The PDK used here is IHP SG13G2 with a modified .lib file: the timing, capacitance and power values were changed, while the .lef, .gds and wire RC files are unchanged. All results below are for the modified .lib, and differ from what the original PDK gives.

===== src/rtl/id_stage_pipe.sv =====
// Decode stage: instruction decode, 16-entry register file with WB bypass,
// load-use interlock and the ID/EX pipeline register.
module id_stage_pipe #(
  parameter int DATA_W    = 16,
  parameter int BYPASS_EN = 1,
  parameter int HAZARD_EN = 1
) (
  input  logic              clk,
  input  logic              rst,
  input  logic              if_valid,
  input  logic [15:0]       instr,
  input  logic [DATA_W-1:0] pc_inc,
  input  logic              stall_in,
  input  logic              flush,
  input  logic              wb_we,
  input  logic [3:0]        wb_addr,
  input  logic [DATA_W-1:0] wb_data,
  output logic              id_stall,
  output logic              ex_valid,
  output logic [DATA_W-1:0] ex_pc_inc,
  output logic [DATA_W-1:0] ex_r0,
  output logic [DATA_W-1:0] ex_r1,
  output logic [DATA_W-1:0] ex_imm,
  output logic [DATA_W-1:0] ex_offset,
  output logic [DATA_W-1:0] ex_pccall,
  output logic              ex_call,
  output logic [3:0]        ex_rs,
  output logic [3:0]        ex_rt,
  output logic [3:0]        ex_rd,
  output logic [3:0]        ex_dst,
  output logic [2:0]        ex_bcond,
  output logic [7:0]        ex_ctrl_ex,
  output logic [2:0]        ex_ctrl_m,
  output logic [2:0]        ex_ctrl_wb
);

  logic [3:0] opc, rd, rs, rt;
  logic [3:0] addr0, addr1, dst;
  logic       use0, use1;
  logic       reg_write, mem_read, mem_write, mem_to_reg, branch, ret, call;
  logic       pc_to_mem, sp_addr;
  logic [1:0] alu_src;
  logic [3:0] alu_op;

  // An empty fetch slot decodes exactly like the no-op opcode.
  assign opc = if_valid ? instr[15:12] : 4'hF;
  assign rd  = instr[11:8];
  assign rs  = instr[7:4];
  assign rt  = instr[3:0];

  always_comb begin
    reg_write  = 1'b0;
    mem_read   = 1'b0;
    mem_write  = 1'b0;
    mem_to_reg = 1'b0;
    branch     = 1'b0;
    ret        = 1'b0;
    call       = 1'b0;
    pc_to_mem  = 1'b0;
    sp_addr    = 1'b0;
    alu_src    = 2'b00;
    alu_op     = 4'h0;
    addr0      = rs;
    addr1      = rt;
    use0       = 1'b1;
    use1       = 1'b0;
    case (opc)
      4'h0, 4'h1, 4'h2, 4'h3: begin
        reg_write = 1'b1;
        alu_op    = opc;
        use1      = 1'b1;
      end
      4'h4: begin
        reg_write = 1'b1;
        alu_src   = 2'b01;
      end
      4'h5, 4'h6, 4'h7: begin
        reg_write = 1'b1;
        alu_src   = 2'b01;
        alu_op    = opc;
      end
      4'h8: begin
        reg_write  = 1'b1;
        mem_read   = 1'b1;
        mem_to_reg = 1'b1;
        alu_src    = 2'b01;
        addr0      = 4'hE;
      end
      4'h9: begin
        mem_write = 1'b1;
        alu_src   = 2'b01;
        addr0     = 4'hE;
        addr1     = rd;
        use1      = 1'b1;
      end
      4'hA, 4'hB: begin
        reg_write = 1'b1;
        alu_src   = 2'b10;
        alu_op    = opc;
        addr0     = rd;
      end
      4'hC: begin
        branch = 1'b1;
        use0   = 1'b0;
      end
      4'hD: begin
        reg_write = 1'b1;
        mem_write = 1'b1;
        pc_to_mem = 1'b1;
        sp_addr   = 1'b1;
        call      = 1'b1;
        alu_src   = 2'b11;
        alu_op    = 4'h1;
        addr0     = 4'hF;
      end
      4'hE: begin
        reg_write = 1'b1;
        mem_read  = 1'b1;
        ret       = 1'b1;
        alu_src   = 2'b11;
        addr0     = 4'hF;
      end
      default: use0 = 1'b0;
    endcase
  end

  assign dst = (opc == 4'hD || opc == 4'hE) ? 4'hF : rd;

  logic [DATA_W-1:0] rf [16];
  logic [DATA_W-1:0] rd_data0, rd_data1;

  always_ff @(posedge clk) begin
    if (rst) begin
      for (int i = 0; i < 16; i++) rf[i] <= '0;
    end else if (wb_we && wb_addr != 4'h0) begin
      rf[wb_addr] <= wb_data;
    end
  end

  function automatic logic [DATA_W-1:0] rf_read(input logic [3:0] a);
    if (a == 4'h0)
      return '0;
    else if (BYPASS_EN != 0 && wb_we && a == wb_addr)
      return wb_data;
    else
      return rf[a];
  endfunction

  always_comb begin
    rd_data0 = rf_read(addr0);
    rd_data1 = rf_read(addr1);
  end

  // MemToReg separates LW from RET, which also sets MemRead.
  logic hazard_hit;
  assign hazard_hit = ex_valid && ex_ctrl_m[0] && ex_ctrl_wb[0] && (ex_dst != 4'h0) &&
                      ((use0 && addr0 == ex_dst) || (use1 && addr1 == ex_dst));
  assign id_stall   = (HAZARD_EN != 0) && hazard_hit && !flush && !rst;

  // Bubbles only clear valid and control; datapath fields keep old values.
  always_ff @(posedge clk) begin
    if (rst) begin
      ex_valid   <= 1'b0;
      ex_pc_inc  <= '0;
      ex_r0      <= '0;
      ex_r1      <= '0;
      ex_imm     <= '0;
      ex_offset  <= '0;
      ex_pccall  <= '0;
      ex_call    <= 1'b0;
      ex_rs      <= 4'h0;
      ex_rt      <= 4'h0;
      ex_rd      <= 4'h0;
      ex_dst     <= 4'h0;
      ex_bcond   <= 3'h0;
      ex_ctrl_ex <= 8'h00;
      ex_ctrl_m  <= 3'h0;
      ex_ctrl_wb <= 3'h0;
    end else if (flush || (!stall_in && id_stall)) begin
      ex_valid   <= 1'b0;
      ex_call    <= 1'b0;
      ex_ctrl_ex <= 8'h00;
      ex_ctrl_m  <= 3'h0;
      ex_ctrl_wb <= 3'h0;
    end else if (!stall_in) begin
      ex_valid   <= if_valid;
      ex_pc_inc  <= pc_inc;
      ex_r0      <= rd_data0;
      ex_r1      <= rd_data1;
      ex_imm     <= {{(DATA_W-4){instr[3]}}, instr[3:0]};
      ex_offset  <= {{(DATA_W-8){instr[7]}}, instr[7:0]};
      ex_pccall  <= {pc_inc[DATA_W-1:12], instr[11:0]};
      ex_call    <= call;
      ex_rs      <= rs;
      ex_rt      <= rt;
      ex_rd      <= rd;
      ex_dst     <= dst;
      ex_bcond   <= instr[10:8];
      ex_ctrl_ex <= {sp_addr, pc_to_mem, alu_src, alu_op};
      ex_ctrl_m  <= {branch, mem_write, mem_read};
      ex_ctrl_wb <= {reg_write, ret, mem_to_reg};
    end
  end

endmodule


===== config.mk =====
export PLATFORM = ihp-sg13g2
export DESIGN_NAME = id_stage_pipe
export DESIGN_NICKNAME = d
export VERILOG_FILES = /design/src/rtl/id_stage_pipe.sv
export SDC_FILE = /design/constraint.sdc
export NUM_CORES = 1
export LEC_CHECK = 0
export ABC_CLOCK_PERIOD_IN_PS = 2900
export BUFFER_PORTS_ARGS = -buffer_cell sg13g2_buf_2
export CAP_MARGIN = 0
export CORE_MARGIN = 30
export CORE_UTILIZATION = 62
export DETAILED_ROUTE_END_ITERATION = 12
export LIB_FILES = /design/modified/sg13g2_stdcell_typ_1p20V_25C.lib
export PLACE_DENSITY_LB_ADDON = 0.15
export REMOVE_ABC_BUFFERS = 1
export SLEW_MARGIN = 20
export SYNTH_ARGS = -nofsm -noshare
export SYNTH_HDL_FRONTEND = slang
export SYNTH_SLANG_ARGS = --single-unit

===== constraint.sdc =====
create_clock -name clk -period 2.9 [get_ports clk]
set_input_delay 0.435 -clock clk [delete_from_list [all_inputs] [get_ports clk]]
set_output_delay 0.435 -clock clk [all_outputs]
set_load 0.005 [all_outputs]

===== ihp-sg13g2_excerpts/config.mk =====
# From ihp-sg13g2/config.mk (excerpt)
# A value set with ?= is a default, which the design's own settings replace.
export DONT_USE_CELLS += \
sg13g2_lgcp_1 \
sg13g2_sighold \
sg13g2_slgcp_1 \
sg13g2_dfrbp_2
export CORE_MARGIN ?= 17.5
export PLACE_DENSITY ?= 0.65
export MIN_ROUTING_LAYER    ?= Metal2
export MAX_ROUTING_LAYER    ?= Metal5

===== ihp-sg13g2_excerpts/tech.lef =====
# From ihp-sg13g2/lef/sg13g2_tech.lef (excerpt)
LAYER Metal1
  TYPE ROUTING ;
  DIRECTION HORIZONTAL ;
  PITCH 0.42 ;
  WIDTH 0.16 ;
END Metal1
LAYER Metal2
  TYPE ROUTING ;
  DIRECTION VERTICAL ;
  PITCH 0.48 ;
  WIDTH 0.20 ;
END Metal2
LAYER Metal3
  TYPE ROUTING ;
  DIRECTION HORIZONTAL ;
  PITCH 0.42 ;
  WIDTH 0.20 ;
END Metal3
LAYER Metal4
  TYPE ROUTING ;
  DIRECTION VERTICAL ;
  PITCH 0.48 ;
  WIDTH 0.20 ;
END Metal4
LAYER Metal5
  TYPE ROUTING ;
  DIRECTION HORIZONTAL ;
  PITCH 0.42 ;
  WIDTH 0.20 ;
END Metal5
# From ihp-sg13g2/lef/sg13g2_stdcell.lef (excerpt)
SITE CoreSite
  CLASS CORE ;
  SIZE 0.48 BY 3.78 ;
END CoreSite

===== ihp-sg13g2_excerpts/setRC.tcl =====
# From ihp-sg13g2/setRC.tcl (excerpt)
# Resistance in kohm and capacitance in pF, per um of wire. Final timing uses extracted values instead.
set_layer_rc -layer Metal2 -resistance 2.53519E-03 -capacitance 1.69121E-04
set_layer_rc -layer Metal3 -resistance 1.54329E-03 -capacitance 1.82832E-04
set_layer_rc -layer Metal4 -resistance 6.31424E-04 -capacitance 1.66454E-04
set_layer_rc -layer Metal5 -resistance 6.84051E-04 -capacitance 8.57431E-05
set_wire_rc -signal -resistance 2.07259E-03 -capacitance 1.73072E-04
set_wire_rc -clock -resistance 2.48603E-03 -capacitance 1.44812E-04

===== ihp-sg13g2_excerpts/modified/cells.lib =====
/* Modified .lib (not the original IHP SG13G2 values) */
/* An excerpt, not the whole library; the values are the modified ones that the flow read. It holds,
   for a selection of cell families, the type with the most total area after synthesis. Some cells
   of the worst setup path after layout are included. Some of that path's arcs have their delay
   table, with only the index points near the path's slews and loads. Of an arc's conditions, only
   those that set its delay on the path are kept. Further tables are examples, with their first few
   index points only. Everything else is left out. */
/* /design/modified/sg13g2_stdcell_typ_1p20V_25C.lib (modified) */
library (sg13g2_stdcell_typ_1p20V_25C) {
  delay_model : table_lookup;
  capacitive_load_unit (1,pf);
  leakage_power_unit : "1pW";
  time_unit : "1ns";
  voltage_unit : "1V";
  input_threshold_pct_fall : 50;
  input_threshold_pct_rise : 50;
  nom_voltage : 1.2;
  output_threshold_pct_fall : 50;
  output_threshold_pct_rise : 50;
  slew_lower_threshold_pct_fall : 20;
  slew_lower_threshold_pct_rise : 20;
  slew_upper_threshold_pct_fall : 80;
  slew_upper_threshold_pct_rise : 80;
  power_lut_template (POWER_7x7ds1) {
    variable_1 : input_transition_time;
    variable_2 : total_output_net_capacitance;
  }
  lu_table_template (TIMING_DELAY_7x7ds1) {
    variable_1 : input_net_transition;
    variable_2 : total_output_net_capacitance;
  }
  power_lut_template (passive_POWER_7x1ds1) {
    variable_1 : input_transition_time;
  }
  cell (sg13g2_a21oi_1) {
    area : 9.072;
    pin (Y) {
      direction : "output";
      function : "!((A1*A2)+B1)";
      timing () {
        related_pin : "A2";
        timing_sense : negative_unate;
        timing_type : combinational;
        cell_rise (TIMING_DELAY_7x7ds1) {
          index_1 ("0.0966, 0.174");
          index_2 ("0.0648, 0.108");
          values ( \
            "0.261907, 0.40442", \
            "0.278367, 0.420903" \
          );
        }
      }
    }
    pin (A1) {
      direction : "input";
      capacitance : 0.00247141;
    }
    pin (A2) {
      direction : "input";
      capacitance : 0.00250058;
    }
    pin (B1) {
      direction : "input";
      capacitance : 0.0023602;
    }
  }
  cell (sg13g2_a22oi_1) {
    area : 10.8486;
    cell_leakage_power : 55.546;
    pin (Y) {
      direction : "output";
      function : "!((A1*A2)+(B1*B2))";
    }
    pin (A1) {
      direction : "input";
      capacitance : 0.00254496;
    }
    pin (A2) {
      direction : "input";
      capacitance : 0.00253847;
    }
    pin (B1) {
      direction : "input";
      capacitance : 0.00249105;
    }
    pin (B2) {
      direction : "input";
      capacitance : 0.00247262;
    }
  }
  cell (sg13g2_and2_1) {
    area : 9.072;
    cell_leakage_power : 56.4201;
    pin (X) {
      direction : "output";
      function : "(A*B)";
      timing () {
        related_pin : "A";
        timing_sense : positive_unate;
        timing_type : combinational;
        cell_rise (TIMING_DELAY_7x7ds1) {
          index_1 ("0.0186, 0.0966");
          index_2 ("0.001, 0.0234, 0.039");
          values ( \
            "0.0397785, 0.0810492, 0.107271", \
            "0.0590923, 0.100947, 0.127123" \
          );
        }
      }
    }
    pin (A) {
      direction : "input";
      capacitance : 0.00272054;
    }
    pin (B) {
      direction : "input";
      capacitance : 0.00271365;
    }
  }
  cell (sg13g2_buf_1) {
    area : 7.2576;
    cell_leakage_power : 50.7458;
    pin (X) {
      direction : "output";
      function : "A";
      timing () {
        related_pin : "A";
        timing_sense : positive_unate;
        timing_type : combinational;
        cell_rise (TIMING_DELAY_7x7ds1) {
          index_1 ("0.0186, 0.0966, 0.174, 0.3294");
          index_2 ("0.0234, 0.039, 0.0648, 0.108");
          values ( \
            "0.069189, 0.0953346, 0.138491, 0.210581", \
            "0.0895368, 0.115725, 0.158814, 0.231014", \
            "0.102467, 0.128606, 0.171767, 0.243871", \
            "0.121622, 0.147712, 0.190678, 0.262697" \
          );
        }
      }
    }
    pin (A) {
      direction : "input";
      capacitance : 0.00210495;
    }
  }
  cell (sg13g2_dfrbpq_1) {
    area : 48.9888;
    cell_leakage_power : 204.206;
    pin (Q) {
      direction : "output";
      function : "IQ";
      timing () {
        related_pin : "CLK";
        timing_sense : non_unate;
        timing_type : rising_edge;
        cell_rise (TIMING_DELAY_7x7ds1) {
          index_1 ("0.0186, 0.0966");
          index_2 ("0.001, 0.0234");
          values ( \
            "0.117234, 0.166167", \
            "0.145412, 0.194776" \
          );
        }
      }
    }
    pin (CLK) {
      direction : "input";
      capacitance : 0.00335131;
      internal_power () {
        rise_power (passive_POWER_7x1ds1) {
          index_1 ("0.0186, 0.0966, 0.174");
          values ( \
            "0.00751182, 0.00724914, 0.00726709" \
          );
        }
      }
    }
    pin (D) {
      direction : "input";
      capacitance : 0.00171774;
    }
    pin (RESET_B) {
      direction : "input";
      capacitance : 0.00615486;
    }
    ff (IQ,IQN) {
      clear : "RESET_B'";
      clocked_on : "CLK";
      next_state : "D";
    }
  }
  cell (sg13g2_inv_1) {
    area : 5.4432;
    cell_leakage_power : 44.7323;
    pin (Y) {
      direction : "output";
      function : "!(A)";
      timing () {
        related_pin : "A";
        timing_sense : negative_unate;
        timing_type : combinational;
        cell_rise (TIMING_DELAY_7x7ds1) {
          index_1 ("0.0186, 0.0966, 0.174");
          index_2 ("0.001, 0.0234, 0.039");
          values ( \
            "0.0205647, 0.0848969, 0.128137", \
            "0.0398334, 0.127379, 0.172342", \
            "0.0494593, 0.16103, 0.211237" \
          );
        }
      }
    }
    pin (A) {
      direction : "input";
      capacitance : 0.00324022;
    }
  }
  cell (sg13g2_mux2_1) {
    area : 18.144;
    cell_leakage_power : 98.5356;
    pin (X) {
      direction : "output";
      function : "(!S*A0)+(S*A1)";
      timing () {
        related_pin : "S";
        timing_sense : negative_unate;
        timing_type : combinational;
        when : "(A0 * !A1)";
        cell_fall (TIMING_DELAY_7x7ds1) {
          index_1 ("0.0186, 0.0966, 0.174");
          index_2 ("0.001, 0.0234");
          values ( \
            "0.141379, 0.208778", \
            "0.175432, 0.242757", \
            "0.197131, 0.264336" \
          );
        }
      }
    }
    pin (A0) {
      direction : "input";
      capacitance : 0.00247469;
    }
    pin (A1) {
      direction : "input";
      capacitance : 0.0025673;
    }
    pin (S) {
      direction : "input";
      capacitance : 0.00449478;
    }
  }
  cell (sg13g2_nand2_1) {
    area : 7.2576;
    cell_leakage_power : 41.4353;
    pin (Y) {
      direction : "output";
      function : "!(A*B)";
      internal_power () {
        related_pin : "B";
        rise_power (POWER_7x7ds1) {
          index_1 ("0.0186, 0.0966, 0.174");
          index_2 ("0.001, 0.0234, 0.039");
          values ( \
            "0.00145779, 0.00156805, 0.00154961", \
            "0.00134379, 0.00146632, 0.0014702", \
            "0.00143073, 0.00142023, 0.00144797" \
          );
        }
      }
    }
    pin (A) {
      direction : "input";
      capacitance : 0.00279935;
    }
    pin (B) {
      direction : "input";
      capacitance : 0.00288878;
    }
  }
  cell (sg13g2_nand2b_1) {
    area : 9.072;
    pin (Y) {
      direction : "output";
      function : "!(!A_N*B)";
      timing () {
        related_pin : "B";
        timing_sense : negative_unate;
        timing_type : combinational;
        cell_fall (TIMING_DELAY_7x7ds1) {
          index_1 ("0.0186, 0.0966, 0.174");
          index_2 ("0.001, 0.0234, 0.039");
          values ( \
            "0.021199, 0.0742034, 0.110019", \
            "0.0342547, 0.094061, 0.130394", \
            "0.0422385, 0.111345, 0.149489" \
          );
        }
      }
    }
    pin (A_N) {
      direction : "input";
      capacitance : 0.00217491;
    }
    pin (B) {
      direction : "input";
      capacitance : 0.00293461;
    }
  }
  cell (sg13g2_nor2_1) {
    area : 7.2576;
    cell_leakage_power : 35.6571;
    pin (Y) {
      direction : "output";
      function : "!(A+B)";
      timing () {
        related_pin : "A";
        timing_sense : negative_unate;
        timing_type : combinational;
        cell_rise (TIMING_DELAY_7x7ds1) {
          index_1 ("0.0186, 0.0966, 0.174");
          index_2 ("0.001, 0.0234");
          values ( \
            "0.030622, 0.126229", \
            "0.0478957, 0.148949", \
            "0.0572816, 0.168773" \
          );
        }
      }
    }
    pin (A) {
      direction : "input";
      capacitance : 0.00334475;
    }
    pin (B) {
      direction : "input";
      capacitance : 0.00321097;
    }
  }
  cell (sg13g2_o21ai_1) {
    area : 9.072;
    cell_leakage_power : 83.5824;
    pin (Y) {
      direction : "output";
      function : "!((A1+A2)*B1)";
      timing () {
        related_pin : "A2";
        timing_sense : negative_unate;
        timing_type : combinational;
        cell_rise (TIMING_DELAY_7x7ds1) {
          index_1 ("0.0186, 0.0966");
          index_2 ("0.001, 0.0234, 0.039");
          values ( \
            "0.0619928, 0.229346, 0.34316", \
            "0.0931712, 0.267112, 0.381299" \
          );
        }
      }
      internal_power () {
        related_pin : "B1";
        rise_power (POWER_7x7ds1) {
          index_1 ("0.0186, 0.0966, 0.174");
          index_2 ("0.001, 0.0234");
          values ( \
            "0.000914854, 0.00119228", \
            "0.000832005, 0.00106478", \
            "0.000912103, 0.000986637" \
          );
        }
      }
    }
    pin (A1) {
      direction : "input";
      capacitance : 0.00350641;
    }
    pin (A2) {
      direction : "input";
      capacitance : 0.00347422;
    }
    pin (B1) {
      direction : "input";
      capacitance : 0.00333802;
    }
  }
  cell (sg13g2_or2_1) {
    area : 9.072;
    cell_leakage_power : 43.6601;
    pin (X) {
      direction : "output";
      function : "(A+B)";
      timing () {
        related_pin : "B";
        timing_sense : positive_unate;
        timing_type : combinational;
        cell_rise (TIMING_DELAY_7x7ds1) {
          index_1 ("0.0186, 0.0966, 0.174");
          index_2 ("0.001, 0.0234");
          values ( \
            "0.0464497, 0.104856", \
            "0.0768645, 0.135891", \
            "0.0959358, 0.155713" \
          );
        }
      }
    }
    pin (A) {
      direction : "input";
      capacitance : 0.00214781;
    }
    pin (B) {
      direction : "input";
      capacitance : 0.00199849;
    }
  }
  cell (sg13g2_tiehi) {
    area : 7.2576;
    cell_leakage_power : 30.1944;
    pin (L_HI) {
      direction : "output";
      function : "1";
    }
  }
  cell (sg13g2_xnor2_1) {
    area : 14.5152;
    cell_leakage_power : 87.6452;
    pin (Y) {
      direction : "output";
      function : "!(A^B)";
      timing () {
        related_pin : "A";
        timing_sense : non_unate;
        timing_type : combinational;
        cell_rise (TIMING_DELAY_7x7ds1) {
          index_1 ("0.0186, 0.0966, 0.174");
          index_2 ("0.001, 0.0234, 0.039");
          values ( \
            "0.0467806, 0.160317, 0.237658", \
            "0.0704665, 0.187981, 0.265636", \
            "0.0851806, 0.211876, 0.290201" \
          );
        }
      }
    }
    pin (A) {
      direction : "input";
      capacitance : 0.00500339;
    }
    pin (B) {
      direction : "input";
      capacitance : 0.0045286;
    }
  }
}

The following results are with the modified .lib, not the original.
Use of the excerpt's cells after synthesis.
Instances and area: dfrbpq_1 (count 318, total area 15578.4 um^2); nand2_1 (count 404, total area 2932.1 um^2); o21ai_1 (count 311, total area 2821.4 um^2); mux2_1 (count 146, total area 2649.0 um^2); nand2b_1 (count 264, total area 2395.0 um^2); buf_1 (count 229, total area 1662.0 um^2); a22oi_1 (count 121, total area 1312.7 um^2); a21oi_1 (count 109, total area 988.8 um^2); nor2_1 (count 56, total area 406.4 um^2); and2_1 (count 25, total area 226.8 um^2); or2_1 (count 24, total area 217.7 um^2); inv_1 (count 20, total area 108.9 um^2); xnor2_1 (count 5, total area 72.6 um^2); tiehi (count 1, total area 7.3 um^2); other types (22) (count 268, total area 3672.3 um^2); all cells (count 2301, total area 35051.4 um^2).

Slew, load and delay along the final worst setup path. With extracted wires. A load is pins plus wire; the timer also models wire resistance, so a delay can differ from the table's value at that load.

Path kind: input -> register. Input arrival: 0.4350 ns.

Arcs: buf_2 (arc A to X, edges rise to rise, input wire delay 0.0001 ns, input slew 0.0002 ns, output load 0.0326 pF, arc delay 0.0571 ns, output arrival 0.4922 ns); buf_1 (arc A to X, edges rise to rise, input wire delay 0.0004 ns, input slew 0.0450 ns, output load 0.0405 pF, arc delay 0.1044 ns, output arrival 0.5969 ns); or2_1 (arc B to X, edges rise to rise, input wire delay 0.0004 ns, input slew 0.1020 ns, output load 0.0164 pF, arc delay 0.1188 ns, output arrival 0.7161 ns); nand3_1 (arc B to Y, edges rise to fall, input wire delay 0.0000 ns, input slew 0.0670 ns, output load 0.0300 pF, arc delay 0.1394 ns, output arrival 0.8555 ns); a21oi_1 (arc A2 to Y, edges fall to rise, input wire delay 0.0008 ns, input slew 0.1468 ns, output load 0.0656 pF, arc delay 0.2737 ns, output arrival 1.1300 ns); buf_1 (arc A to X, edges rise to rise, input wire delay 0.0012 ns, input slew 0.3167 ns, output load 0.0258 pF, arc delay 0.1238 ns, output arrival 1.2549 ns); buf_1 (arc A to X, edges rise to rise, input wire delay 0.0006 ns, input slew 0.0678 ns, output load 0.0400 pF, arc delay 0.1091 ns, output arrival 1.3647 ns); buf_1 (arc A to X, edges rise to rise, input wire delay 0.0010 ns, input slew 0.1010 ns, output load 0.0331 pF, arc delay 0.1062 ns, output arrival 1.4719 ns); buf_1 (arc A to X, edges rise to rise, input wire delay 0.0006 ns, input slew 0.0845 ns, output load 0.0403 pF, arc delay 0.1143 ns, output arrival 1.5868 ns); mux2_1 (arc S to X, edges rise to fall, input wire delay 0.0004 ns, input slew 0.1016 ns, output load 0.0041 pF, arc delay 0.1863 ns, output arrival 1.7736 ns); o21ai_1 (arc A2 to Y, edges fall to rise, input wire delay 0.0000 ns, input slew 0.0388 ns, output load 0.0040 pF, arc delay 0.0926 ns, output arrival 1.8662 ns); nand2b_1 (arc B to Y, edges rise to fall, input wire delay 0.0000 ns, input slew 0.0829 ns, output load 0.0035 pF, arc delay 0.0385 ns, output arrival 1.9048 ns); a22oi_1 (arc A1 to Y, edges fall to rise, input wire delay 0.0000 ns, input slew 0.0227 ns, output load 0.0047 pF, arc delay 0.0440 ns, output arrival 1.9487 ns); o21ai_1 (arc A2 to Y, edges rise to fall, input wire delay 0.0000 ns, input slew 0.0457 ns, output load 0.0062 pF, arc delay 0.0746 ns, output arrival 2.0234 ns).

Data arrival time: 2.0235 ns. Required time: 2.9708 ns. Slack: 0.9473 ns.

The following results are with the modified .lib, not the original.
==> reports/results.txt <==
Status: complete, no violations
Die X: 298 µm
GRT Metal4 Usage: 0.899%
Max H-tree Level: 3
HP Class: reg2reg
Skew-Pair Late Insertion Delay: 170 ps
Total CTS buffers: 49
DRT Pass-1 Iters: 5
Slew at the pin with the worst max-slew slack: 532 ps
Worst-path cell chain: buf_2 > buf_1 > or2_1 > nand3_1 > a21oi_1 > buf_1 > buf_1 > buf_1 > buf_1 > mux2_1 > o21ai_1 > nand2b_1 > a22oi_1 > o21ai_1
Sequential share of the synthesized area: 44.4%
CTS tree: built
Power density over the cells: 187 mW/mm²
Max-cap violations: 0
Detail Placement HPWL: 69000 µm
Final Max Tran Viols: 0
Core area: 0.0556 mm²
Metal3 Track Usage GR: 21.0%
Antenna diodes: 0
Syn_area_per_cell: 15.2 µm²
CP Max Fanout: 8
Num rows: 62
Tmin final: 1950 ps
Initial core utilization: 63.1%
Pin count of the biggest net entering global routing: 9
CTS max path bufs: 3
Peak VDD IR: 6.75 mV
Residual DRC: 0
Drt total wl: 88500 µm
ANT nets after route: 0
DR iter-0 viols: 1611
GRT Resource Usage Total: 12.6%
Max-fanout violation count: 0
DR WL/cell: 31.6 µm
Leading area contributor after synthesis: dfrbpq_1
Vias in the first global route: 17415
Post-Layout Cell Count: 2803
Initial antenna violation count: 0
Gr ovfl total: 0
Global-route wire length before repair: 130000 µm
Hold-fix buffers at CTS: 0
Final TNS setup: 0 ps
CP Class: in2reg
# nets final: 2862
Warnings, synthesis: 1
Worst rel slew slack: 78.8%
RSZ-0062 raised after global routing: no
Cell count after synthesis: 2301
GR Util Metal2: 29.1%
PostCTS Resize Cnt: 0
Largest cells by area after synthesis: dfrbpq_1 44%, nand2_1 8.4%, o21ai_1 8.0%
Share of cells above drive strength 1: 8.92%
Grt peak-use layer: Metal2
Ports: 190
Worst setup SP type: input port
CP peak stage delay: 270 ps
Post-Syn Area: 0.0351 mm²
Crit end category: flip-flop
Placed Cells: 2753
Port-buffer cells: 189
#FFs+latches synth: 318
Commonest non-fill, non-tap cell in the layout: nand2_1
RePlAce Congestion: 0.594
# Taps: 0
Crit-path slowest cell: a21oi_1
CP top delay family: buffers and inverters
Leakage: 593 nW
Clk_skew: 8.46 ps
CTS sink cnt: 318
Crit path required time: 2970 ps
Postcts setup bufs: 0
Fraction of post-synthesis cell area in the top cell type by area: 44.4%
Buf/Inv on CP: 6
Clock root cell: buf_8
Vias per cell: 6.54
Worst path arrival time: 2020 ps
Clock-pin slew on the worst setup and hold paths: 20 ps
Die H: 298 µm
DR vias: 18336
Yosys cell types: 36
Setup violators final: 0
Max Fclk: 512 MHz
Die area: 0.0887 mm²
Tcrit/Tclk final: 67.3%
Final hold violation count: 0
Most frequent cells in the layout: 404 x nand2_1, 318 x dfrbpq_1, 318 x tiehi
Most used cell, CP: buf_1
Synthesis-to-finish area growth: 13.7%
[worst reg2reg max path: cells and delay by family (launching register included)]
kind            cells  stage delay (ps)
buf+inv             2              300
flops               1              210
compound gates      4              490
simple gates        4              360
[report_power, final]
group | switching, mW | internal [mW] | total [mW]
logic | 0.526 | 0.220 | 0.746
clock network | 1.35 | 1.19 | 2.54
registers | 0.0433 | 4.12 | 4.17
[cells in the mapped netlist, drive strengths merged]
cell type	count
dfrbpq	318
nand3	8
nor4	11
nand4	24
buf	323
and2	25
xor2	3
xnor2	5
or3	2
nor2b	15
nand3b	5
o21ai	311
nor2	62
a22oi	121
inv	20
mux2	146
a221oi	54
mux4	2
nand2	405
or2	24
tiehi	1
and3	2
nor3	30
a21o	9
nand2b	264
and4	2
a21oi	109
[stage by stage]
step	worst slack (ps)	power (mW)	hold WS [ps]	instance area, µm²	utilization [%]
global route	906	7.68	207	39800	71.7
detailed placement	862	4.90	193	37800	68.0
CTS	1030	7.43	196	39800	71.7
global placement	869	4.88	190	37800	68.0
floorplan	404	4.57	189	34100	-
finish	947	7.45	196	39800	71.7
[per-layer routing]
metal	vias up	wire length, µm	share of wire [%]
Metal5	-	375	0.42
Metal4	41	7870	8.9
Metal3	1119	41000	46
Metal2	8444	39200	44
Metal1	8732	-	-
[final cells by class]
type / count / area (µm²)
Multi-Input combinational cell: 1639 / 16100
Fill cell: 2643 / 15700
Sequential cell: 318 / 15600
Timing Repair Buffer: 458 / 3670
Tie cell: 318 / 2310
Clock buffer: 49 / 2030
Inverter: 20 / 109
Clock inverter: 1 / 7.26
[state kept, by name, summed over array words and instances, names as in the netlist]
signal / count
rf: 240
ex_pc_inc: 16
ex_r0: 16
ex_r1: 16
ex_offset: 7
ex_ctrl_ex: 6
ex_pccall: 5
ex_dst: 4
ex_ctrl_m: 3
ex_ctrl_wb: 3
ex_call: 1
ex_valid: 1
[worst paths after layout]
| kind | startpoint | endpoint | slack, ps | depth (start not counted) |
|---|---|---|---|---|
| max reg2reg | ex_dst[1] | ex_r0[0] | 1450 | 10 |
| min | ex_pc_inc[5] | ex_pc_inc[5] | 200 | 2 |
| max | instr[13] | ex_r0[0] | 950 | 14 |
| min reg2reg | ex_pc_inc[5] | ex_pc_inc[5] | 200 | 2 |
[cell families (layout without fill, tap and decap cells)]
kind of cell | after synthesis | count (layout) | synth area share (%)
AO/OA/AOI/OAI | 604 | 604 | 17.2
XOR/XNOR | 8 | 8 | 0.331
buffers and inverters | 343 | 528 | 9.49
flip-flops | 318 | 318 | 44.4
multiplexers | 148 | 148 | 7.77
other | 1 | 318 | 0.0207
AND/OR/NAND/NOR | 879 | 879 | 20.8
Note: power is estimated with default switching activity, not from simulation.
